<file path="src/rtl/sd_pkg.sv">
// -----------------------------------------------------------------------------
// sd_pkg
// Shared types and constants for the SD DAT-line transmit path.
//   sd_state_e    : block-write sequencer states
//   CRC16_POLY    : CRC16-CCITT generator polynomial (x^16 + x^12 + x^5 + 1)
//   SD_DAT_IDLE   : value driven on DAT[3:0] when no symbol is being sent
//   SD_CRC_BITS   : CRC bits appended per DAT lane
//   SD_CRC_IDX_W  : width of the CRC bit index
// -----------------------------------------------------------------------------
package sd_pkg;

    typedef enum logic [2:0] {
        IDLE,
        START,
        DATA,
        CRC,
        END
    } sd_state_e;

    localparam logic [15:0] CRC16_POLY   = 16'h1021;
    localparam logic [3:0]  SD_DAT_IDLE  = 4'hF;
    localparam int          SD_CRC_BITS  = 16;
    localparam int          SD_CRC_IDX_W = $clog2(SD_CRC_BITS);

endpackage

</file>
<file path="src/rtl/sd_crc16_lane.sv">
// -----------------------------------------------------------------------------
// sd_crc16_lane
// Serial CRC16-CCITT accumulator for one DAT line (init 0, MSB-first input).
//   clk, rst_n : clock, asynchronous active-low reset
//   clr        : synchronous clear to 0 (wins over en)
//   en         : fold din into the CRC this cycle
//   din        : serial data bit
//   crc        : current CRC register
// -----------------------------------------------------------------------------
module sd_crc16_lane
    import sd_pkg::*;
(
    input  logic        clk,
    input  logic        rst_n,
    input  logic        clr,
    input  logic        en,
    input  logic        din,
    output logic [15:0] crc
);

    logic [15:0] crc_q;
    logic [15:0] crc_d;
    logic        dx;

    // NOTE: every signal written here gets a default before any branch, so no
    // path leaves it unassigned and no latch is inferred.
    always_comb begin
        crc_d = crc_q;
        dx    = din ^ crc_q[15];
        if (clr) begin
            crc_d = '0;
        end else if (en) begin
            crc_d = {crc_q[14:0], 1'b0} ^ (dx ? CRC16_POLY : 16'h0000);
        end
    end

    // NOTE: state registers use non-blocking assignments so every flop samples
    // the pre-edge values regardless of process ordering.
    always_ff @(posedge clk or negedge rst_n) begin
        if (!rst_n) begin
            crc_q <= '0;
        end else begin
            crc_q <= crc_d;
        end
    end

    assign crc = crc_q;

endmodule

</file>
<file path="src/rtl/sd_dat_tx_seq.sv">
// -----------------------------------------------------------------------------
// sd_dat_tx_seq
// Sends one 4-bit-wide SD write data block: start bit, BLOCK_LEN_NIB payload
// nibbles, 16 CRC16 bits per lane (MSB first), end bit.
//   clk, rst_n  : clock, asynchronous active-low reset
//   start       : request one block (sampled in IDLE only)
//   abort       : synchronous abort, highest priority
//   data        : payload nibble, data[i] -> DAT[i]
//   data_valid  : payload nibble available
//   data_ready  : nibble accepted this cycle (when data_valid is also high)
//   dat_out     : registered DAT[3:0] value to pads
//   dat_oe      : registered pad output enable
//   bus_tick    : registered; dat_out holds a new symbol for the SD clock
//   busy        : sequencer is not IDLE
//   done        : one-cycle pulse after the end bit
// -----------------------------------------------------------------------------
module sd_dat_tx_seq
    import sd_pkg::*;
#(
    parameter int BLOCK_LEN_NIB = 1024,
    parameter int CNT_W         = $clog2(BLOCK_LEN_NIB + 1)
) (
    input  logic       clk,
    input  logic       rst_n,
    input  logic       start,
    input  logic       abort,
    input  logic [3:0] data,
    input  logic       data_valid,
    output logic       data_ready,
    output logic [3:0] dat_out,
    output logic       dat_oe,
    output logic       bus_tick,
    output logic       busy,
    output logic       done
);

    localparam logic [CNT_W-1:0]        LAST_NIB = CNT_W'(BLOCK_LEN_NIB - 1);
    localparam logic [SD_CRC_IDX_W-1:0] LAST_BIT = SD_CRC_IDX_W'(SD_CRC_BITS - 1);

    sd_state_e               state_q, state_d;
    logic [CNT_W-1:0]        cnt_q, cnt_d;
    logic [SD_CRC_IDX_W-1:0] k_q, k_d;
    logic [3:0]              dat_out_q, dat_out_d;
    logic                    dat_oe_q, dat_oe_d;
    logic                    bus_tick_q, bus_tick_d;
    logic                    done_q, done_d;

    logic [15:0]             lane_crc [4];
    logic [SD_CRC_IDX_W-1:0] bit_idx;
    logic [3:0]              crc_bits;
    logic                    accept;
    logic                    lane_clr;

    assign data_ready = (state_q == DATA) && (cnt_q <= LAST_NIB);
    assign accept     = data_ready && data_valid && !abort;
    assign lane_clr   = (state_q == IDLE) && start && !abort;

    for (genvar i = 0; i < 4; i++) begin : g_lane
        sd_crc16_lane u_lane (
            .clk   (clk),
            .rst_n (rst_n),
            .clr   (lane_clr),
            .en    (accept),
            .din   (data[i]),
            .crc   (lane_crc[i])
        );
    end

    // Lanes are frozen during CRC; the transmitted bit is selected by k.
    assign bit_idx = LAST_BIT - k_q;
    always_comb begin
        for (int i = 0; i < 4; i++) begin
            crc_bits[i] = lane_crc[i][bit_idx];
        end
    end

    always_comb begin
        state_d    = state_q;
        cnt_d      = cnt_q;
        k_d        = k_q;
        dat_out_d  = dat_out_q;
        dat_oe_d   = dat_oe_q;
        bus_tick_d = 1'b0;
        done_d     = 1'b0;

        case (state_q)
            IDLE: begin
                dat_out_d = SD_DAT_IDLE;
                dat_oe_d  = 1'b0;
                // Only the end bit leaves IDLE with both tick and oe registered high.
                done_d    = bus_tick_q && dat_oe_q;
                if (start) state_d = START;
            end
            START: begin
                dat_out_d  = 4'h0;
                dat_oe_d   = 1'b1;
                bus_tick_d = 1'b1;
                cnt_d      = '0;
                state_d    = DATA;
            end
            DATA: begin
                // Without a nibble dat_out holds and no tick is issued (clock stall).
                if (accept) begin
                    dat_out_d  = data;
                    bus_tick_d = 1'b1;
                    cnt_d      = cnt_q + CNT_W'(1);
                    if (cnt_q == LAST_NIB) begin
                        k_d     = '0;
                        state_d = CRC;
                    end
                end
            end
            CRC: begin
                dat_out_d  = crc_bits;
                bus_tick_d = 1'b1;
                k_d        = k_q + SD_CRC_IDX_W'(1);
                if (k_q == LAST_BIT) state_d = END;
            end
            END: begin
                dat_out_d  = SD_DAT_IDLE;
                dat_oe_d   = 1'b1;
                bus_tick_d = 1'b1;
                state_d    = IDLE;
            end
            default: state_d = IDLE;
        endcase

        if (abort) begin
            state_d    = IDLE;
            dat_out_d  = SD_DAT_IDLE;
            dat_oe_d   = 1'b0;
            bus_tick_d = 1'b0;
        end
    end

    // NOTE: reset is asynchronous so the pads are released the moment rst_n
    // falls, without waiting for a clock edge.
    always_ff @(posedge clk or negedge rst_n) begin
        if (!rst_n) begin
            state_q    <= IDLE;
            cnt_q      <= '0;
            k_q        <= '0;
            dat_out_q  <= SD_DAT_IDLE;
            dat_oe_q   <= 1'b0;
            bus_tick_q <= 1'b0;
            done_q     <= 1'b0;
        end else begin
            state_q    <= state_d;
            cnt_q      <= cnt_d;
            k_q        <= k_d;
            dat_out_q  <= dat_out_d;
            dat_oe_q   <= dat_oe_d;
            bus_tick_q <= bus_tick_d;
            done_q     <= done_d;
        end
    end

    assign dat_out  = dat_out_q;
    assign dat_oe   = dat_oe_q;
    assign bus_tick = bus_tick_q;
    assign busy     = (state_q != IDLE);
    assign done     = done_q;

endmodule

</file>
<file path="config.mk">
export PLATFORM = ihp-sg13g2
export DESIGN_NAME = sd_dat_tx_seq
export DESIGN_NICKNAME = d
export VERILOG_FILES = /design/src/rtl/sd_pkg.sv /design/src/rtl/sd_crc16_lane.sv /design/src/rtl/sd_dat_tx_seq.sv
export SDC_FILE = /design/constraint.sdc
export NUM_CORES = 1
export LEC_CHECK = 0
export BUFFER_PORTS_ARGS = -buffer_cell sg13g2_buf_4
export CAP_MARGIN = 0
export CELL_PAD_IN_SITES_DETAIL_PLACEMENT = 0
export CELL_PAD_IN_SITES_GLOBAL_PLACEMENT = 2
export CORE_ASPECT_RATIO = 1.4
export CORE_MARGIN = 17
export CORE_UTILIZATION = 39
export CTS_CLUSTER_SIZE = 5
export DETAILED_ROUTE_END_ITERATION = 10
export PLACE_DENSITY = 0.76
export SETUP_SLACK_MARGIN = 0.3
export SYNTH_ARGS = -nofsm -noshare
export SYNTH_HDL_FRONTEND = slang
export SYNTH_SLANG_ARGS = --single-unit
</file>
<file path="constraint.sdc">
create_clock -name clk -period 4.7 [get_ports clk]
set_clock_uncertainty 0.1 [all_clocks]
set_input_delay 1.41 -clock clk [delete_from_list [all_inputs] [get_ports clk]]
set_output_delay 1.41 -clock clk [all_outputs]
set_load 0.01 [all_outputs]
</file>
# Word-level counts from Yosys, hierarchy flattened
# Index checks and enable logic that the tools add are counted.
totals:
  elab_cells: 97
  romBits: 0
  mem_count: 0
  mem_bits_rw: 0
  output_inout_bits: 9
  latch_bits: 0
  regBits: 89
op_classes:
  div_mod_pow: 0
  n_mul: 0
  n_mux: 40
  n_addsub: 3
  n_eq_ne: 12
  n_shift: 0
  bitwise_logic: 8
  n_lt_le_gt_ge: 2
  n_reduce_logical: 21
ops:
  columns: ["operator", "count"]
  rows:
  - ["two-way mux 16 bit", 8]
  - ["XOR 16 bit", 4]
  - ["two-way mux 13 bit", 4]
  - ["case mux 11 bit (2 select lines)", 1]
  - ["binary-select mux 1 bit (select 4 bit)", 4]
  - ["two-way mux 4 bit", 4]
  - ["case mux 4 bit (4 select lines)", 1]
  - ["two-way mux 3 bit", 5]
  - ["case mux 3 bit (4 select lines)", 1]
  - ["adder 11 x 1 -> 11 bit (second input constant)", 1]
  - ["equality test 11 x 10 -> 1 bit (second input constant)", 1]
  - ["<= comparator 11 x 10 -> 1 bit (second input constant)", 1]
  - ["two-way mux 11 bit", 1]
  - ["inequality test 3 bit (second input constant)", 3]
  - ["two-way mux 1 bit", 8]
  - ["case mux 4 bit (2 select lines)", 1]
  - ["equality test 3 x 2 -> 1 bit (second input constant)", 2]
  - ["logical AND 1 bit", 6]
  - ["nonzero test 2 bit", 3]
  - ["nonzero test 3 bit", 2]
  - ["< comparator 4 x 5 -> 1 bit (second input constant)", 1]
  - ["nonzero test 5 bit", 1]
  - ["adder 4 x 1 -> 4 bit (second input constant)", 1]
  - ["equality test 4 bit (second input constant)", 1]
  - ["15 further kinds", 21]

# Depth between registers and ports, before layout
# Gate-level depths: netlist of the first run.
depth:
  word_depth: 7
  depth_mapped: 11
  depth_no_buf: 5

# Hierarchy
# A second synthesis of the first run with hierarchy kept.
hier_totals:
  cells_unflattened: 538
  area_unflattened_um2: 8603.8
modules_own_cells:
  columns: ["mod", "seq_area_each_um2", "cells_per_inst", "area_per_inst_um2", "n_inst"]
  rows:
  - ["sd_crc16_lane", 783.8, 73, 1300.9, 4]
  - ["sd_dat_tx_seq", 1224.7, 246, 3400.1, 1]

# Least setup slack after synthesis of the first run
# Ideal clock, no wire load.
synth_path:
  path_type: "input -> register"
  startpoint: "in abort"
  endpoint: "reg cnt_q[7]"
  t_arrival_ps: 2294
  path_slack_ps: 2183
  t_required_ps: 4477
  stages: 7
  cell_sequence: "buf_4 -> or3_1 -> buf_4 -> nor4_2 -> nand4_1 -> a21oi_1 -> a21oi_1"
synth_via:
  elab_chain_len: 4
synth_rtl:
  columns: ["item", "line", "rtl"]
  rows:
  - ["start: declaration", "sd_dat_tx_seq.sv:26", "input logic abort,"]
  - ["logical NOT 1 bit", "sd_dat_tx_seq.sv:55", "assign accept = data_ready && data_valid && !abort;"]
  - ["logical AND 1 bit", "sd_dat_tx_seq.sv:55", null]
  - ["inequality test 2 bit (no source line)", null, null]
  - ["AND reduction 2 bit (no source line)", null, null]
  - ["end signal: assignment", "sd_dat_tx_seq.sv:149", "cnt_q <= cnt_d;"]
  - ["end: declaration", "sd_dat_tx_seq.sv:41", "logic [CNT_W-1:0] cnt_q, cnt_d;"]
# Every way passes these cells.
# A chain may end at the register's enable or synchronous reset.

# Worst setup path in the final report of the first run
layout_path:
  startpoint: "in data_valid"
  endpoint: "reg g_lane[1].u_lane.crc_q[4]"
layout_via:
  elab_chain_len: 3
layout_rtl:
  columns: ["item", "line", "rtl"]
  rows:
  - ["start: declaration", "sd_dat_tx_seq.sv:28", "input logic data_valid,"]
  - ["logical AND 1 bit (2 in series)", "sd_dat_tx_seq.sv:55", null]
  - ["nonzero test 2 bit (no source line)", null, null]
  - ["end signal: assignment", "sd_crc16_lane.sv:43", "crc_q <= crc_d;"]
  - ["end: declaration", "sd_crc16_lane.sv:21", "logic [15:0] crc_q;"]
# Every way passes these cells.

==> flow_metrics.tcl, run 1 <==
set metrics [dict create \
    postRouteAntennaNets 0 \
    cp_max_fo 8 \
    rsz0062_at_grt "false" \
    synth_area_per_cell_um2 17.3 \
    setup_viol 0 \
    timing.rr.end "g_lane[1].u_lane.crc[4]$_DFFE_PN0P_" \
    core_area_um2 20000 \
    violations "fanout limit" \
    max_slew.worst_pin.slew_ns 0.347 \
    yosysSeqAreaShare_pct 54.6 \
    endpoint "g_lane[1].u_lane.crc[4]$_DFFE_PN0P_" \
    status "complete, but fails checks" \
    synth_nets 472 \
    wl_metal4_um 182 \
    fin_crit_sh_pct 61.8 \
    layoutNonFillerInstCount 521 \
    wirelength_um 14100 \
    start_kind "input pin" \
    whs_path_depth 1 \
    fmax_ghz 0.344 \
    via_per_inst 6.61 \
    crit_required_ns 4.78 \
    ctsResizeCount 0 \
    maxSlewViolCount 0 \
    synth_seq_cells 89 \
    reg2reg_slack_ns 2.56 \
    leakage_nw 731 \
    arrival_ns 2.99 \
    track_usage_pct 6.40 \
    wl_metal2_um 8150 \
    syn-cell-area_um2 7990 \
    cts.clk_slew.worst_paths_ns 0.03 \
    wl_metal3_um 5760 \
    seqCellArea_um2 4360 \
    worstHoldPathType "reg -> reg" \
    worst_slack_ns 1.79 \
    drive_gt1_share_pct 6.91 \
    first_pass_iters 4 \
    grt_max_degree 17 \
    io_pins 18 \
    r2r-start "state_q[1]$_DFFE_PN0P_" \
    syn_to_final_growth_pct 13.5 \
    num_antenna_cells 0 \
    dieArea_um2 31500 \
    initial_core_util_pct 39.9 \
    setup_tns_ns 0 \
    nets 525 \
    drc 0 \
    grt_pass1_wl_um 22900 \
    hold_viol_final 0 \
    finalCriticalPeriod_ns 2.91 \
    antenna_found_initial 0 \
    die_h_um 203 \
    slew_headroom_pct 86.2 \
    place.gp.congestion 0.452 \
    clock_latency_ns 0.30 \
    dpl.hpwl_um 10700 \
    reg2reg_depth 10 \
    dp_cells 497 \
    startpoint "data_valid" \
    vias 3443 \
    cts_tree "done" \
    pre_cts_ws_ns 1.52 \
    cts_inserted_buffers 17 \
    fanout_violations 1 \
    vdd_drop_max_v 0.00326 \
    wire_per_inst_um 27.0 \
    yosysUniqueCellTypes 29 \
    cts_setup_buffers 0 \
    hold_buffers 0 \
    crit_type "in -> reg" \
    h-tree-depth 4 \
    clock_path_buffers 2 \
    fillers 1212 \
    clock_sinks 89 \
    cts-root-buf "buf_8" \
    cap_violations 0 \
    portBuffers 17 \
    die_w_um 155 \
    multiInputGateArea_um2 2940 \
    row_count 44 \
    tap_cells 0 \
    grt_pass1_vias 3556 \
    synthCells 463 \
    first_iter_violations 169 \
    cellPowerDensity_nw_per_um2 257 \
    cp-end-kind "flop" \
    grt_overflow_total 0 \
    final_util_pct 45.2 \
    yosys_warnings 1 \
]
[Yosys cell counts]
cell type / n / share of area (%)
a21o_1: 5 / 0.79
nor2_1: 19 / 1.7
or3_1: 1 / 0.16
nand2_1: 36 / 3.3
buf_8: 2 / 0.59
inv_1: 67 / 4.6
and4_1: 2 / 0.36
xnor2_1: 12 / 2.2
mux4_1: 8 / 3.8
nor2b_1: 6 / 0.68
a22oi_1: 60 / 8.1
nand3b_1: 1 / 0.16
buf_1: 17 / 1.5
nor3_1: 19 / 2.2
a221oi_1: 4 / 0.73
mux2_1: 7 / 1.6
and3_1: 2 / 0.32
nand4_1: 3 / 0.41
o21ai_1: 23 / 2.6
and2_1: 8 / 0.91
dfrbpq_1: 89 / 55
nor4_2: 1 / 0.27
a21oi_1: 36 / 4.1
nor3_2: 1 / 0.20
or2_1: 3 / 0.34
nand3_1: 5 / 0.57
buf_4: 4 / 0.73
buf_2: 11 / 1.2
nand2b_1: 11 / 1.2
[placed cells by master (no fill, tap or decap), types with 8 or more instances in the layout]
master,instances
dfrbpq_1,89
inv_1,74
a22oi_1,60
buf_1,51
a21oi_1,36
nand2_1,36
o21ai_1,23
nor3_1,19
nor2_1,19
buf_4,17
buf_16,16
xnor2_1,12
nand2b_1,11
and2_1,8
mux4_1,8
[power by group]
part | total [mW] | internal, mW | switching [mW]
logic | 0.413 | 0.186 | 0.226
clock network | 0.750 | 0.514 | 0.236
registers | 1.17 | 1.13 | 0.0409
[through the flow]
step	hold WS, ns	power, mW	instance area, um2
after floorplan	0.159	1.47	7990
after global placement	0.170	1.58	8280
after detailed placement	0.176	1.59	8280
after CTS	0.186	2.34	9070
after global routing	0.207	2.42	9070
final	0.183	2.33	9070
[state kept, by name, indices dropped and copies added, names as in the netlist]
| name | count |
|---|---|
| cnt_q | 11 |
| done | 1 |
| dat_oe | 1 |
| k_q | 4 |
| bus_tick | 1 |
| state_q | 3 |
| g_lane.u_lane.crc | 64 |
| dat_out | 4 |
[how the worst min path moves through the flow]
stage	startpoint	to	slack [ns]
floorplan	cnt_q[7]$_DFFE_PN0P_	cnt_q[7]$_DFFE_PN0P_	0.16
global placement	bus_tick$_DFF_PN0_	done$_DFF_PN0_	0.17
detailed placement	bus_tick$_DFF_PN0_	done$_DFF_PN0_	0.18
CTS	bus_tick$_DFF_PN0_	done$_DFF_PN0_	0.19
global route	cnt_q[1]$_DFFE_PN0P_	cnt_q[1]$_DFFE_PN0P_	0.21
finish	cnt_q[1]$_DFFE_PN0P_	cnt_q[1]$_DFFE_PN0P_	0.18
[metal layers]
metal	track usage (%)	part of all wire [%]	vias to the layer above
Metal1	-	-	1786
Metal2	17.2	58	1618
Metal3	9.20	41	39
Metal4	0	1.3	0
Metal5	0	0	-
[critical path, cell delays in order]
cell      delay (ns)
buf_4           0.07
nand3b_1        0.21
nor2_1          0.25
buf_1           0.20
buf_1           0.18
buf_1           0.18
buf_1           0.16
buf_1           0.19
a22oi_1         0.11
inv_1           0.04
[cells by family (layout without fill, tap and decap cells)]
logic type	count (synthesis)	count (layout)	synth area share [%]
compound gates	128	128	16.4
simple gates	118	118	12.8
buf+inv	101	159	8.68
flops	89	89	54.6
mux	15	15	5.41
xor+xnor	12	12	2.18
[final cells by class]
type,instances,area share [%]
Timing Repair Buffer,68,6.80
Inverter,67,4.02
Multi-Input combinational cell,273,32.4
Sequential cell,89,48.1
Clock inverter,7,0.420
Clock buffer,17,8.26
No activity file was read; power rests on OpenSTA's default activity.
==> run 2: changes to the inputs <==
- clock period: 4.7 -> 3 ns (I/O delays scaled with it)
==> flow_metrics.tcl, run 2 (synthesis gave the netlist of run 1 again) <==
set metrics [dict create \
    reg2reg_slack_ns 1.11 \
    setup_viol 0 \
    drc 0 \
    core_area_um2 20000 \
    metal4_usage_pct 0 \
    postRouteAntennaNets 0 \
    cts_inserted_buffers 17 \
    row_count 44 \
    critical-path-slowest-cell "nor2_1" \
    nets 523 \
    grt_pass1_wl_um 22900 \
    wire_per_inst_um 27.6 \
    status "complete, but fails checks" \
    clock_path_buffers 2 \
    leakage_nw 733 \
    clock_latency_ns 0.30 \
    r2r-start "state_q[2]$_DFFE_PN0P_" \
    initial_core_util_pct 39.9 \
    crit_type "in -> reg" \
    grt_max_degree 17 \
    fin_crit_sh_pct 72.0 \
    portBuffers 17 \
    violations "fanout limit" \
    cp-end-kind "flop" \
    cp_max_fo 8 \
    vias 3445 \
    arrival_ns 2.24 \
    startpoint "data_valid" \
    place.gp.congestion 0.452 \
    vdd_drop_max_v 0.00336 \
    first_iter_violations 182 \
    tap_cells 0 \
    worstHoldPathType "reg -> reg" \
    cap_violations 0 \
    most-common-layout-cells "dfrbpq_1 (89), inv_1 (74), a22oi_1 (60)" \
    antenna_found_initial 0 \
    h-tree-depth 4 \
    die_w_um 155 \
    first_pass_iters 5 \
    whs_endpoint "done$_DFF_PN0_" \
    drive_gt1_share_pct 6.94 \
    start_kind "input pin" \
    crit_required_ns 3.08 \
    ctsResizeCount 0 \
    max_slew.worst_pin.slew_ns 0.377 \
    layoutNonFillerInstCount 519 \
    hold_viol_final 0 \
    cts_tree "done" \
    wirelength_um 14300 \
    die_h_um 203 \
    slew_headroom_pct 85.0 \
    syn_to_final_growth_pct 13.3 \
    dpl.hpwl_um 10900 \
    fanout_violations 1 \
    track_usage_pct 6.44 \
    setup_tns_ns 0 \
    grt_overflow_total 0 \
    fmax_ghz 0.463 \
    hp-start "bus_tick$_DFF_PN0_" \
    maxSlewViolCount 0 \
    via_per_inst 6.64 \
    final_common_cell "dfrbpq_1" \
    cellPowerDensity_nw_per_um2 403 \
    cts-root-buf "buf_8" \
    dieArea_um2 31500 \
    hold_buffers 0 \
    crit_chain "buf_4 -> nand3b_1 -> nor2_1 -> nor2_1 -> buf_1 -> buf_1 -> a22oi_1 -> inv_1" \
    use_metal3_pct 9.18 \
    grt.busiest_layer "Metal2" \
    num_antenna_cells 0 \
    reg2reg_depth 8 \
    dp_cells 495 \
    finalCriticalPeriod_ns 2.16 \
    slowest_delay_ns 0.26 \
    cts_setup_buffers 0 \
    cts.clk_slew.worst_paths_ns 0.03 \
    whs_path_depth 1 \
    grt_pass1_vias 3534 \
    timing.rr.end "g_lane[2].u_lane.crc[12]$_DFFE_PN0P_" \
    clock_sinks 89 \
    largest_reg_flops 64 \
    grt_util_metal2_pct 17.4 \
    rsz0062_at_grt "false" \
    io_pins 18 \
]
## run 2: layout make-up
| class | count | area (um2) |
|---|---|---|
| multi-input combinational | 273 | 2940 |
| clock inverter | 7 | 38.1 |
| clock buffer | 17 | 749 |
| fill | 1204 | 11000 |
| timing repair buffer | 66 | 602 |
| inverter | 67 | 365 |
| sequential | 89 | 4360 |
## run 2: power by group
group | internal, mW | total, mW | switching, mW
Combinational | 0.291 | 0.633 | 0.342
Sequential | 1.76 | 1.84 | 0.0765
Clock | 0.805 | 1.17 | 0.368
Total | 2.86 | 3.65 | 0.787
## run 2: routing by layer
metal,wire length [um],vias up
Metal1,-,1780
Metal2,8430,1616
Metal3,5710,49
Metal4,197,0
Metal5,0,-
## run 2: worst max-delay path by stage
stage,to,slack (ns),cells past startpoint
6_report,g_lane[2].u_lane.crc[4]$_DFFE_PN0P_,0.84,8
5_1_grt,g_lane[2].u_lane.crc[12]$_DFFE_PN0P_,0.70,8
4_1_cts,data_ready,0.81,4
3_5_place_dp,g_lane[2].u_lane.crc[4]$_DFFE_PN0P_,0.55,8
3_3_place_gp,g_lane[3].u_lane.crc[8]$_DFFE_PN0P_,0.59,8
2_1_floorplan,cnt_q[7]$_DFFE_PN0P_,0.99,7
## run 2: worst max-delay path: cells and delay by family
family                 cells  cell delay (ns)
AO/OA/AOI/OAI              1             0.13
AND/OR/NAND/NOR            3             0.71
buffers and inverters      4             0.50
## run 2: metrics by stage
step	cell area (um2)	hold slack (ns)	utilization, %	total power [mW]	setup WS [ns]
2_1_floorplan	7990	0.159	-	2.31	0.993
3_3_place_gp	8260	0.170	41.2	2.48	0.590
3_5_place_dp	8260	0.171	41.2	2.49	0.552
4_1_cts	9050	0.182	45.2	3.67	0.814
5_1_grt	9050	0.187	45.2	3.79	0.697
6_report	9050	0.179	45.2	3.65	0.840
==> run 3: changes to the inputs <==
- CORE_UTILIZATION: 39 -> 38
- PLACE_DENSITY: 0.76 -> 0.77
- clock period: 3 -> 1.7 ns (I/O delays scaled with it)
==> flow_metrics.tcl, run 3 (synthesis gave the netlist of run 1 again) <==
set metrics [dict create \
    final_util_pct 46.7 \
    switchingPower_mw 1.42 \
    tap_cells 0 \
    io_pins 18 \
    grt_pass1_vias 3627 \
    core_area_um2 20300 \
    fmax_ghz 0.706 \
    final_area_um2 9470 \
    dp_cells 512 \
    whs_ns 0.177 \
    worst_slack_ns 0.284 \
    cts-root-buf "buf_8" \
    cellPowerDensity_nw_per_um2 693 \
    die_w_um 157 \
    syn_to_final_growth_pct 18.5 \
    clock_path_buffers 2 \
    rsz0062_at_grt "true" \
    slowest_delay_ns 0.20 \
    setup_tns_ns 0 \
    crit_required_ns 1.09 \
    cts.clk_slew.worst_paths_ns 0.03 \
    first_iter_violations 202 \
    most-common-layout-cells "dfrbpq_1 (85), inv_1 (74), a22oi_1 (60)" \
    cts_tree "done" \
    cap_violations 0 \
    track_usage_pct 6.51 \
    hold_viol_final 0 \
    switching_share_pct 21.6 \
    fin_crit_sh_pct 83.3 \
    cp_max_fo 5 \
    first_pass_iters 5 \
    place.gp.congestion 0.451 \
    final_common_cell "dfrbpq_1" \
    seqPwrFrac_pct 49.7 \
    cts_inserted_buffers 17 \
    pre_cts_ws_ns 0.0515 \
    intPower_mw 5.15 \
    crit_type "reg -> out" \
    grt_max_degree 17 \
    p_clk_share_pct 31.4 \
    slew_headroom_pct 90.6 \
    initial_core_util_pct 39.4 \
    largest_reg_flops 64 \
    row_count 44 \
    wirelength_um 14800 \
    crit_chain "nand2b_2 -> nor3_2 -> buf_4" \
    violations "fanout limit" \
    clock_sinks 89 \
    total_power_mw 6.57 \
    start_kind "flop" \
    num_antenna_cells 0 \
    status "complete, but fails checks" \
    pwr-share-comb_pct 18.9 \
    h-tree-depth 4 \
    fanout_violations 1 \
    setup_viol 0 \
    dpl.hpwl_um 10900 \
    vias 3549 \
    maxSlewViolCount 0 \
    dieArea_um2 32200 \
    fillers 1183 \
    arrival_ns 0.81 \
    postRouteAntennaNets 0 \
    finalCriticalPeriod_ns 1.42 \
    clock_latency_ns 0.30 \
    grt_overflow_total 0 \
    worstHoldPathType "reg -> reg" \
    antenna_found_initial 0 \
    drc 0 \
    leakage_nw 731 \
    die_h_um 206 \
    nets 553 \
    dpl-instance-area_um2 8520 \
    vdd_drop_max_v 0.0125 \
    drive_gt1_share_pct 15.5 \
    grt_pass1_wl_um 23600 \
    max_slew.worst_pin.slew_ns 0.237 \
    wire_per_inst_um 26.9 \
    cp-end-kind "output pin" \
    via_per_inst 6.46 \
    portBuffers 17 \
    critical-path-slowest-cell "dfrbpq_2" \
    layoutNonFillerInstCount 549 \
]
run 3: what timing repair did:
item / CTS / global route
pin swaps: 1 / 8
endpoints found under the setup margin: 40 / 69
setup buffers: 6 / 7
hold buffers: 0 / 0
gates resized for setup: 6 / 18
run 3: layer usage:
layer	GRT usage, %	up-vias	routed length (um)
Metal1	-	1842	-
Metal2	17.4	1636	8120
Metal3	9.48	71	5910
Metal4	0	0	747
Metal5	0	-	0
run 3: power groups by stage:
stage | logic [mW] | registers (mW) | clock network (mW)
6_report | 1.24 | 3.26 | 2.06
5_1_grt | 1.37 | 3.28 | 2.19
4_1_cts | 1.22 | 3.26 | 2.11
3_5_place_dp | 1.20 | 3.29 | 0
3_3_place_gp | 1.19 | 3.29 | 0
2_1_floorplan | 0.967 | 3.20 | 0
run 3: critical path, delay by kind of cell (launching register included):
kind                   cells  cell delay (ns)
buffers and inverters      1             0.11
flip-flops                 1             0.20
AND/OR/NAND/NOR            2             0.19
run 3: layout make-up:
cell class                 count  area (um2)  area share (%)
clock buffer                  17         749            7.91
clock inverter                 7        38.1           0.402
inverter                      67         365            3.85
multi-input combinational    273        2990            31.6
sequential                    89        4370            46.1
timing repair buffer          96         960            10.1
run 3: final timing paths:
path | start | end | slack, ns | depth (start not counted)
max | state_q[2]$_DFFE_PN0P_ | data_ready | 0.28 | 3
min | bus_tick$_DFF_PN0_ | done$_DFF_PN0_ | 0.18 | 1
max reg2reg | state_q[2]$_DFFE_PN0P_ | k_q[1]$_DFFE_PN0P_ | 0.30 | 7
min reg2reg | bus_tick$_DFF_PN0_ | done$_DFF_PN0_ | 0.18 | 1
max in group asynchronous | rst_n | g_lane[0].u_lane.crc[5]$_DFFE_PN0P_ | 0.71 | 3
min in group asynchronous | rst_n | g_lane[3].u_lane.crc[8]$_DFFE_PN0P_ | 0.33 | 1
